<file path="config.mk">
export PLATFORM = asap7
export DESIGN_NAME = min_queue_sorted_array_flat
export DESIGN_NICKNAME = d
export VERILOG_FILES = /design/src/rtl/min_queue_sorted_array_pkg.sv /design/src/rtl/min_queue_sorted_array_if.sv /design/src/rtl/min_queue_sorted_array_cell.sv /design/src/rtl/min_queue_sorted_array.sv /design/src/flat_wrapper.sv
export SDC_FILE = /design/constraint.sdc
export NUM_CORES = 2
export LEC_CHECK = 0
export ABC_AREA = 1
export ABC_CLOCK_PERIOD_IN_PS = 780
export BUFFER_PORTS_ARGS = -buffer_cell BUFx4_ASAP7_75t_R
export CAP_MARGIN = 20
export CORE_ASPECT_RATIO = 1.4
export CORE_MARGIN = 1
export CORE_UTILIZATION = 65
export CORNER = BC
export DETAILED_ROUTE_END_ITERATION = 7
export GPL_ROUTABILITY_DRIVEN = 0
export GPL_TIMING_DRIVEN = 0
export PLACE_DENSITY_LB_ADDON = 0.15
export SETUP_SLACK_MARGIN = 5.0
export SYNTH_ARGS = -nofsm -noshare
export SYNTH_HDL_FRONTEND = slang
export SYNTH_SLANG_ARGS = --single-unit
</file>
<file path="constraint.sdc">
# times in ps, capacitances in fF
create_clock -name clk -period 780 [get_ports clk]
set_clock_uncertainty 20 [all_clocks]
set_input_delay 195 -clock clk [delete_from_list [all_inputs] [get_ports clk]]
set_output_delay 195 -clock clk [all_outputs]
set_load 1 [all_outputs]
</file>
<file path="src/rtl/min_queue_sorted_array_pkg.sv">
//==============================================================================
// Module  : min_queue_sorted_array_pkg
// Brief   : Shared types for the sorted-array min-priority queue: occupancy
//           state encodings, per-slot operation codes, default widths.
//           Optional feature macro: MIN_QUEUE_DROP_MAX_EN
// Revision: 1.0 - initial release
//==============================================================================
`default_nettype none

package min_queue_sorted_array_pkg;

    localparam int c_DEF_RECORD_WD = 48;
    localparam int c_DEF_KEY_WD    = 16;
    localparam int c_DEF_DEPTH     = 16;
    localparam int c_DEF_CNT_WD    = 5;

    // Occupancy state of the whole array; full/empty decode from it
    typedef enum logic [1:0] {
        MQ_ST_EMPTY   = 2'd0,
        MQ_ST_PARTIAL = 2'd1,
        MQ_ST_FULL    = 2'd2
    } occ_state_t;

    // What a slot loads on the next edge
    typedef enum logic [1:0] {
        CELL_HOLD       = 2'd0,
        CELL_SHIFT_UP   = 2'd1,   // take neighbour i-1
        CELL_SHIFT_DOWN = 2'd2,   // take neighbour i+1
        CELL_LOAD       = 2'd3    // take the incoming record
    } cell_op_t;

endpackage

`default_nettype wire

</file>
<file path="src/rtl/min_queue_sorted_array_if.sv">
//==============================================================================
// Module  : min_queue_sorted_array_if
// Brief   : Producer/scheduler-facing bus of the min-priority queue.
//           master = producer/scheduler side, slave = queue side.
//           Optional feature macro: MIN_QUEUE_DROP_MAX_EN (adds drop outputs)
// Revision: 1.0 - initial release
//==============================================================================
`default_nettype none

interface min_queue_sorted_array_if #(
    parameter int RECORD_WD = 48,
    parameter int CNT_WD    = 5
);
    logic                 push;
    logic [RECORD_WD-1:0] push_record;
    logic                 push_ready;
    logic                 pop;
    logic [RECORD_WD-1:0] pop_record;
    logic                 min_valid;
    logic                 flush;
    logic [CNT_WD-1:0]    count;
    logic                 full;
    logic                 empty;
    logic                 overflow;
`ifdef MIN_QUEUE_DROP_MAX_EN
    logic                 drop_valid;
    logic [RECORD_WD-1:0] drop_record;
`endif

    modport master (
        output push, push_record, pop, flush,
        input  push_ready, pop_record, min_valid, count, full, empty, overflow
`ifdef MIN_QUEUE_DROP_MAX_EN
        , input drop_valid, drop_record
`endif
    );

    modport slave (
        input  push, push_record, pop, flush,
        output push_ready, pop_record, min_valid, count, full, empty, overflow
`ifdef MIN_QUEUE_DROP_MAX_EN
        , output drop_valid, drop_record
`endif
    );
endinterface

`default_nettype wire

</file>
<file path="src/rtl/min_queue_sorted_array_cell.sv">
//==============================================================================
// Module  : min_queue_sorted_array_cell
// Brief   : One slot of the sorted array (valid + record). Flags whether the
//           incoming key sorts strictly before its own key and loads from
//           itself, either neighbour or the incoming record as commanded.
// Revision: 1.0 - initial release
//==============================================================================
`default_nettype none

module min_queue_sorted_array_cell
    import min_queue_sorted_array_pkg::*;
#(
    parameter int RECORD_WD = 48,
    parameter int KEY_WD    = 16
) (
    input  wire logic                 clk,
    input  wire logic                 rst,
    input  wire logic                 clear,
    input  wire cell_op_t             op,
    input  wire logic                 prev_valid,
    input  wire logic [RECORD_WD-1:0] prev_record,
    input  wire logic                 next_valid,
    input  wire logic [RECORD_WD-1:0] next_record,
    input  wire logic [RECORD_WD-1:0] new_record,
    output logic                      valid,
    output logic [RECORD_WD-1:0]      record,
    output logic                      new_lt
);

    logic                 r_valid;
    logic [RECORD_WD-1:0] r_record;
    logic [KEY_WD-1:0]    w_new_key;
    logic [KEY_WD-1:0]    w_my_key;

    assign w_new_key = new_record[RECORD_WD-1 -: KEY_WD];
    assign w_my_key  = r_record[RECORD_WD-1 -: KEY_WD];

    // Strict compare: equal keys keep the new record behind, giving FIFO ties
    assign new_lt = r_valid && (w_new_key < w_my_key);
    assign valid  = r_valid;
    assign record = r_record;

    // Slot register: cleared by reset/flush, otherwise follows the commanded op
    always_ff @(posedge clk) begin
        if (rst || clear) begin
            r_valid  <= 1'b0;
            r_record <= '0;
        end else begin
            case (op)
                CELL_SHIFT_UP: begin
                    r_valid  <= prev_valid;
                    r_record <= prev_record;
                end
                CELL_SHIFT_DOWN: begin
                    r_valid  <= next_valid;
                    r_record <= next_record;
                end
                CELL_LOAD: begin
                    r_valid  <= 1'b1;
                    r_record <= new_record;
                end
                default: begin
                    r_valid  <= r_valid;
                    r_record <= r_record;
                end
            endcase
        end
    end

endmodule

`default_nettype wire

</file>
<file path="src/rtl/min_queue_sorted_array.sv">
//==============================================================================
// Module  : min_queue_sorted_array
// Brief   : Register-based always-sorted min-priority queue. Slot 0 holds the
//           minimum-key record. Push, pop, push+pop and flush in one cycle.
//           Optional feature macro: MIN_QUEUE_DROP_MAX_EN (push when full
//           evicts the largest record instead of being refused).
// Revision: 1.0 - initial release
//==============================================================================
`default_nettype none

module min_queue_sorted_array
    import min_queue_sorted_array_pkg::*;
#(
    parameter int RECORD_WD = c_DEF_RECORD_WD,
    parameter int KEY_WD    = c_DEF_KEY_WD,
    parameter int DEPTH     = c_DEF_DEPTH,
    parameter int CNT_WD    = c_DEF_CNT_WD
) (
    input  wire logic               clk,
    input  wire logic               rst,
    min_queue_sorted_array_if.slave mq
);

    // Neighbour chains padded with an empty slot at each end
    logic [DEPTH+1:0]     w_valid_ext;
    logic [RECORD_WD-1:0] w_rec_ext [DEPTH+2];
    logic [DEPTH-1:0]     w_lt;
    logic [DEPTH:0]       w_g;        // thermometer: new record goes at or before slot i
    logic [DEPTH-1:0]     w_g_prev;   // w_g shifted: value for slot i-1
    cell_op_t             w_op [DEPTH];

    occ_state_t           r_state;
    logic [CNT_WD-1:0]    r_count;
    logic                 r_overflow;
    logic [CNT_WD-1:0]    w_count_nxt;
    logic                 w_full;
    logic                 w_empty;
    logic                 w_min_valid;
    logic                 w_pop_acc;
    logic                 w_push_ready;
    logic                 w_push_acc;
    logic                 w_grow;
    logic                 w_shrink;

    assign w_valid_ext[0]       = 1'b0;
    assign w_valid_ext[DEPTH+1] = 1'b0;
    assign w_rec_ext[0]         = '0;
    assign w_rec_ext[DEPTH+1]   = '0;

    for (genvar gi = 0; gi < DEPTH; gi++) begin : g_cell
        min_queue_sorted_array_cell #(
            .RECORD_WD (RECORD_WD),
            .KEY_WD    (KEY_WD)
        ) u_cell (
            .clk         (clk),
            .rst         (rst),
            .clear       (mq.flush),
            .op          (w_op[gi]),
            .prev_valid  (w_valid_ext[gi]),
            .prev_record (w_rec_ext[gi]),
            .next_valid  (w_valid_ext[gi+2]),
            .next_record (w_rec_ext[gi+2]),
            .new_record  (mq.push_record),
            .valid       (w_valid_ext[gi+1]),
            .record      (w_rec_ext[gi+1]),
            .new_lt      (w_lt[gi])
        );
    end

    assign w_full      = (r_state == MQ_ST_FULL);
    assign w_empty     = (r_state == MQ_ST_EMPTY);
    assign w_min_valid = w_valid_ext[1];
    assign w_pop_acc   = mq.pop && w_min_valid;

`ifdef MIN_QUEUE_DROP_MAX_EN
    assign w_push_ready = 1'b1;
`else
    assign w_push_ready = !w_full || w_pop_acc;
`endif
    assign w_push_acc = mq.push && w_push_ready;

    // Insert-position thermometer: empty slots and larger keys lie after the new record
    always_comb begin
        w_g[DEPTH] = 1'b1;
        for (int i = 0; i < DEPTH; i++) begin
            w_g[i] = !w_valid_ext[i+1] || w_lt[i];
        end
    end
    assign w_g_prev = {w_g[DEPTH-2:0], 1'b0};

    // Per-slot operation; with push+pop the array shifts down and inserts one slot earlier
    always_comb begin
        for (int i = 0; i < DEPTH; i++) begin
            w_op[i] = CELL_HOLD;
            if (w_push_acc && w_pop_acc) begin
                if (!w_g[i+1]) begin
                    w_op[i] = CELL_SHIFT_DOWN;
                end else if ((i == 0) || !w_g[i]) begin
                    w_op[i] = CELL_LOAD;
                end
            end else if (w_push_acc) begin
                if (w_g_prev[i]) begin
                    w_op[i] = CELL_SHIFT_UP;
                end else if (w_g[i]) begin
                    w_op[i] = CELL_LOAD;
                end
            end else if (w_pop_acc) begin
                w_op[i] = CELL_SHIFT_DOWN;
            end
        end
    end

    // A push into a full array (drop build) replaces a record, so count holds
    assign w_grow   = w_push_acc && !w_pop_acc && !w_full;
    assign w_shrink = w_pop_acc && !w_push_acc;

    always_comb begin
        w_count_nxt = r_count;
        if (w_grow) begin
            w_count_nxt = r_count + CNT_WD'(1);
        end else if (w_shrink) begin
            w_count_nxt = r_count - CNT_WD'(1);
        end
    end

    // Occupancy FSM, count and sticky overflow
    always_ff @(posedge clk) begin
        if (rst || mq.flush) begin
            r_state    <= MQ_ST_EMPTY;
            r_count    <= '0;
            r_overflow <= 1'b0;
        end else begin
            r_count <= w_count_nxt;
            if (w_count_nxt == '0) begin
                r_state <= MQ_ST_EMPTY;
            end else if (w_count_nxt == CNT_WD'(DEPTH)) begin
                r_state <= MQ_ST_FULL;
            end else begin
                r_state <= MQ_ST_PARTIAL;
            end
`ifndef MIN_QUEUE_DROP_MAX_EN
            if (mq.push && !w_push_ready) begin
                r_overflow <= 1'b1;
            end
`endif
        end
    end

`ifdef MIN_QUEUE_DROP_MAX_EN
    logic                 r_drop_valid;
    logic [RECORD_WD-1:0] r_drop_record;

    // Eviction on a push into a full array: the old last slot, or the new record if it sorts last
    always_ff @(posedge clk) begin
        if (rst || mq.flush) begin
            r_drop_valid  <= 1'b0;
            r_drop_record <= '0;
        end else begin
            r_drop_valid <= mq.push && !w_pop_acc && w_full;
            if (mq.push && !w_pop_acc && w_full) begin
                r_drop_record <= w_g[DEPTH-1] ? w_rec_ext[DEPTH] : mq.push_record;
            end
        end
    end

    assign mq.drop_valid  = r_drop_valid;
    assign mq.drop_record = r_drop_record;
`endif

    assign mq.push_ready = w_push_ready;
    assign mq.pop_record = w_rec_ext[1];
    assign mq.min_valid  = w_min_valid;
    assign mq.count      = r_count;
    assign mq.full       = w_full;
    assign mq.empty      = w_empty;
    assign mq.overflow   = r_overflow;

endmodule

`default_nettype wire

</file>
<file path="src/flat_wrapper.sv">
// flat-port wrapper written by rule: the top's interface ports become plain ports
module min_queue_sorted_array_flat import min_queue_sorted_array_pkg::*;
#(
    parameter int RECORD_WD = c_DEF_RECORD_WD,
    parameter int KEY_WD    = c_DEF_KEY_WD,
    parameter int DEPTH     = c_DEF_DEPTH,
    parameter int CNT_WD    = c_DEF_CNT_WD
)
  (clk, rst, mq_push, mq_push_record, mq_pop, mq_flush, mq_push_ready, mq_pop_record, mq_min_valid, mq_count, mq_full, mq_empty, mq_overflow);
  min_queue_sorted_array_if #(.RECORD_WD(RECORD_WD), .CNT_WD(CNT_WD)) mq_i ();
  input  wire logic clk;
  input  wire logic rst;
  input wire logic [$bits(mq_i.push)-1:0] mq_push;
  input wire logic [$bits(mq_i.push_record)-1:0] mq_push_record;
  input wire logic [$bits(mq_i.pop)-1:0] mq_pop;
  input wire logic [$bits(mq_i.flush)-1:0] mq_flush;
  output wire logic [$bits(mq_i.push_ready)-1:0] mq_push_ready;
  output wire logic [$bits(mq_i.pop_record)-1:0] mq_pop_record;
  output wire logic [$bits(mq_i.min_valid)-1:0] mq_min_valid;
  output wire logic [$bits(mq_i.count)-1:0] mq_count;
  output wire logic [$bits(mq_i.full)-1:0] mq_full;
  output wire logic [$bits(mq_i.empty)-1:0] mq_empty;
  output wire logic [$bits(mq_i.overflow)-1:0] mq_overflow;
  assign mq_i.push = mq_push;
  assign mq_i.push_record = mq_push_record;
  assign mq_i.pop = mq_pop;
  assign mq_i.flush = mq_flush;
  assign mq_push_ready = mq_i.push_ready;
  assign mq_pop_record = mq_i.pop_record;
  assign mq_min_valid = mq_i.min_valid;
  assign mq_count = mq_i.count;
  assign mq_full = mq_i.full;
  assign mq_empty = mq_i.empty;
  assign mq_overflow = mq_i.overflow;
  min_queue_sorted_array #(.RECORD_WD(RECORD_WD), .KEY_WD(KEY_WD), .DEPTH(DEPTH), .CNT_WD(CNT_WD)) u_core (.clk(clk), .rst(rst), .mq(mq_i));
endmodule
</file>
* After elaboration in Yosys (flattened, before gate mapping)
Cells that the tools add are included.
** Storage, ports and cells
- Register bits after elaboration :: 792
- Memory bits (read-only) :: 0
- RAM bits :: 0
- Bits in latches :: 0
- Output and inout port bits :: 58
- Memories kept :: 0
- Input port bits :: 53
- Logic and storage cells :: 312
** Cells by class
- Reductions and logical operators :: 80
- $lt $le $gt $ge :: 16
- Mux-type cells :: 129
- Bitwise logic cells :: 0
- $mul :: 0
- $add $sub $neg :: 2
- Shift-type cells :: 0
- Eq/ne operators :: 50
- Div/mod/pow operators :: 0
** Operators with widths (number)
- $pmux 48 s3 :: 16
- $lt 16x16->1 :: 16
- $mux 2 :: 94
- $eq 2x2->1 const B :: 33
- $pmux 1 s3 :: 16
- $reduce_bool 3->1 :: 16
- $eq 2x1->1 const B :: 16
- $logic_and 1x1->1 :: 23
- $logic_not 1->1 :: 20
- $logic_or 1x1->1 :: 18
- $mux 5 :: 2
- $add 5x1->5 const B :: 1
- $eq 5x5->1 const B :: 1
- $logic_not 5->1 :: 1
- $sub 5x1->5 const B :: 1
- $logic_not 2->1 :: 1
- $reduce_or 2->1 :: 1
- $mux 1 :: 1

* Depth between registers and ports, before layout
- Depth in word-level cells :: 10
- Gate-level depth with buffers :: 19
- Depth with buffers taken out :: 15

* Cells and area by module
Synthesis repeated with hierarchy kept, for this count alone.
** Second synthesis, totals
- Cell total of the unflattened synthesis :: 6519
- Area total of the unflattened synthesis :: 776.895 sq um
** By module, submodules not included
- min_queue_sorted_array_cell at u_core.g_cell[0].u_cell ... :: cells an instance 395, times used 15, sequential area each 14.288 sq um, area an instance 47.327 sq um
- min_queue_sorted_array_cell at u_core.g_cell[9].u_cell :: cells an instance 396, times used 1, sequential area each 14.288 sq um, area an instance 47.589 sq um
- min_queue_sorted_array :: cells an instance 198, times used 1, sequential area each 2.333 sq um, area an instance 19.406 sq um

* Worst setup path after synthesis
No wires, ideal clock.
- Kind :: input port to output port
- Start point :: input port mq_pop
- End point :: output port mq_push_ready
- Data required time :: 565.0 ps
- Buffers on the path :: 0
- Arrival :: 306.6 ps
- Slack :: 258.4 ps
- Stages on the path :: 4
- Path through :: INVx1 > NOR2x1 > INVx1 > NAND2x1
** Between the ends
- Cells in the longest elaborated chain, start to end :: 2
** RTL lines
- start: declaration :: line flat_wrapper.sv:15 : input wire logic [$bits(mq_i.pop)-1:0] mq_pop;
- $logic_and 1x1->1 :: line min_queue_sorted_array.sv:73 : assign w_pop_acc = mq.pop && w_min_valid;
- $logic_or 1x1->1 :: line min_queue_sorted_array.sv:78 : assign w_push_ready = !w_full || w_pop_acc;
- end: declaration :: line flat_wrapper.sv:17 : output wire logic [$bits(mq_i.push_ready)-1:0] mq_push_ready;
No other way between the ends.

* Worst setup path after layout
Ends and elaborated chain as after synthesis.

==> impl_metrics.env <==
export IMPL_cts_buffers=41
export IMPL_cp_buffers_inverters=4
export IMPL_synthDistinctLibCells=33
export IMPL_status="complete, no violations"
export IMPL_fin_tns_setup_ps=0
export IMPL_clock_path_buffers=3
export IMPL_cts_tree="done"
export IMPL_cp_end_kind="primary output"
export IMPL_ios=111
export IMPL_ir_drop_v=0.00336
export IMPL_r2r_cells=11
export IMPL_cpMaxStageDelayCell="INVx1"
export IMPL_regToRegSetupSlack_ps=329
export IMPL_grt_pass1_vias=63200
export IMPL_worstPathCellList="BUFx4 -> INVx1 -> NOR2x1 -> INVx1 -> NAND2x1 -> BUFx4"
export IMPL_nFillCells=7947
export IMPL_syn_nets=7826
export IMPL_worst_slack_ps=180
export IMPL_cp_max_fo=10
export IMPL_diodes=0
export IMPL_ys_top_cells_by_area="DFFHQNx1, AOI21x1, OAI21x1"
export IMPL_grt_use_total_pct=19.8
export IMPL_clkTransAtPathRegs_ps=16
export IMPL_place_area_um2=928
export IMPL_row_count=163
export IMPL_tightest_slew_ps=143
export IMPL_synth_top_area_cell="DFFHQNx1"
export IMPL_cts_root_buf="BUFx16f"
export IMPL_drtIter0Drc=1053
export IMPL_synthesis_area_um2=909
export IMPL_whs_path_depth=2
export IMPL_yosysTopAreaCellShare_pct=25.4
export IMPL_hold_viol_final=0
export IMPL_viasPerCell=8.31
export IMPL_pre_cts_ws_ps=157
export IMPL_slew_headroom_pct=55.4
export IMPL_hold_path_class="register to register"
export IMPL_fmax_mhz=1670
export IMPL_grt_start_max_net_pins=26
export IMPL_post_route_util_pct=68.5
export IMPL_crit_family="buffers and inverters"
export IMPL_routed_wl_um=26200
export IMPL_ys_seq_area_share_pct=25.4
export IMPL_antenna_left=0
export IMPL_syn_mean_instance_area_um2=0.117
export IMPL_drive_gt1_share_pct=16.5
export IMPL_worst_hold_slack_ps=18.5
export IMPL_p_leak_nw=565
export IMPL_cp_arrival_ps=385
export IMPL_cp_slowest_stage_delay_ps=71
export IMPL_die_area_mm2=0.00155
export IMPL_drc=0
export IMPL_area_delta_synth_final_pct=4.54
export IMPL_die_y_um=46.3
export IMPL_routedWlPerCell_um=3.15
export IMPL_hpwl_um=22200
export IMPL_detail_route_first_pass_iterations=5
export IMPL_num_vias=69200
export IMPL_grt_ovfl_total=0
export IMPL_layout_min_cycle_time_ps=600
export IMPL_slew_violations=0
export IMPL_grt_pass1_wl_um=37500
export IMPL_rsz0062_at_grt="no"
export IMPL_nets=7939
export IMPL_syn_inst=7773
export IMPL_period_share_pct=76.9
export IMPL_worstSetupPathDepth=6
export IMPL_cts_resized=0
export IMPL_final_area_um2=950
export IMPL_cts_setup_buffers=0
export IMPL_crit_type="primary input to primary output"
export IMPL_cts_hold_buf=0
export IMPL_clock_sinks=792
export IMPL_startpoint_type="primary input"
export IMPL_cap_violations=0
export IMPL_die_w_um=33.6
export IMPL_power_density_mw_per_mm2=4490
export IMPL_start_util_pct=65.5
export IMPL_ys_ff_latch=792
export IMPL_port_buffers=70
export IMPL_crit_required_ps=565
export IMPL_clk_latency_ps=84
export IMPL_h_tree_depth=2
export IMPL_yosys_warnings=1
export IMPL_core_area_mm2=0.00139
export IMPL_setup_viol=0
synthesized netlist by cell type:
master	count
AOI21x1	1672
BUFx6f	19
BUFx2	502
AND2x2	122
NOR2x2	3
BUFx4f	13
NAND2x1	569
XOR2x2	114
DFFHQNx1	792
AOI22x1	4
NOR3x1	124
AND4x1	1
INVx3	4
AND3x1	7
NOR2x1	927
OR4x1	2
OA21x2	67
BUFx4	17
BUFx3	130
OR3x1	2
AO21x1	539
XNOR2x2	111
NAND3x2	1
OAI22x1	5
MAJx2	36
OAI21x1	857
INVx1	952
NAND3x1	124
AOI211x1	31
BUFx5	6
OR2x2	5
INVx2	8
NAND2x2	7
sequential cells by signal (all words and copies together), names as in the netlist:
signal                       flops
u_core.mq.overflow               1
u_core.g_cell.u_cell.record    768
u_core.mq.count                  5
u_core.r_state                   2
u_core.g_cell.u_cell.valid      16
per-layer routing:
metal  up-vias  GRT usage [%]  part of all wire [%]  routed length, µm
M7           -              0                     0                  0
M6           2              0                0.0076                  2
M5           6           6.19                   5.0               1310
M4         513           2.53                    11               2810
M3        4696           45.0                    54              14100
M2       38600           41.6                    30               7960
M1       25400              -                     -                  -
final timing paths:
kind	startpoint	to
worst max-delay path	mq_pop	mq_push_ready
worst min-delay path	u_core.g_cell[11].u_cell.record[24]	u_core.g_cell[10].u_cell.record[24]
worst max register to register	u_core.g_cell[0].u_cell.valid	u_core.g_cell[15].u_cell.record[34]
worst min register to register	u_core.g_cell[11].u_cell.record[24]	u_core.g_cell[10].u_cell.record[24]
cells by family (layout without fill, tap and decap cells):
group,count (synthesis),after routing,share of synthesized area [%]
adders and majority gates,36,36,0.520
AOI/OAI and AO/OA,3175,3175,39.1
DFF,792,792,25.4
and+or+nand+nor,1894,1894,20.3
buffers and inverters,1651,1793,10.7
xor gates and xnor gates,225,225,3.97
worst register-to-register path: stages (launching register included):
cell	delay, ps
DFFHQNx1	35
BUFx2	21
NOR2x1	44
INVx1	73
AOI21x1	69
INVx1	26
NAND2x1	32
INVx1	25
BUFx2	31
BUFx2	45
AOI21x1	16
AOI21x1	8
where the power goes:
group	switching (mW)	internal, mW	total, mW
clock	0.591	0.812	1.40
combinational	0.746	0.414	1.16
sequential	0.0804	1.62	1.71
per-stage QoR:
step	instances	power [mW]
floorplan	7773	2.73
global placement	8251	2.89
detailed placement	8251	2.90
CTS	8323	4.25
global route	8323	4.33
finish	8323	4.27
layout by cell type, fill, tap and decap left out, types with 3 or more instances in the layout:
cell      synthesis  final
BUFx2           502    511
OAI21x1         857    857
BUFx4f           13     23
AOI21x1        1672   1672
NOR3x1          124    124
AND3x1            7      7
OR2x2             5      5
NAND3x1         124    124
BUFx6f           19     19
BUFx24            0     39
XOR2x2          114    114
INVx3             4      5
NOR2x1          927    927
NAND2x2           7      7
INVx2             8      8
AO21x1          539    539
OAI22x1           5      5
DFFHQNx1        792    792
BUFx4            17     87
AND2x2          122    122
INVx1           952    952
NOR2x2            3      3
OA21x2           67     67
NAND2x1         569    569
BUFx16f           0      5
AOI211x1         31     31
MAJx2            36     36
BUFx5             6      6
BUFx12            0      4
AOI22x1           4      4
BUFx3           130    130
XNOR2x2         111    111
area by class of cell:
cell class                      instances  area (µm²)  area share (%)
Multi-Input combinational cell       5330         581            61.1
Sequential cell                       792         231            24.3
Buffer                                687        54.7            5.75
Inverter                              964        42.4            4.46
Clock buffer                           67        21.4            2.25
Tap cell                              408        11.9            1.25
Timing Repair Buffer                   70        7.14           0.752
Clock inverter                          5       0.787          0.0828
No activity file was read; power rests on OpenSTA's default activity.
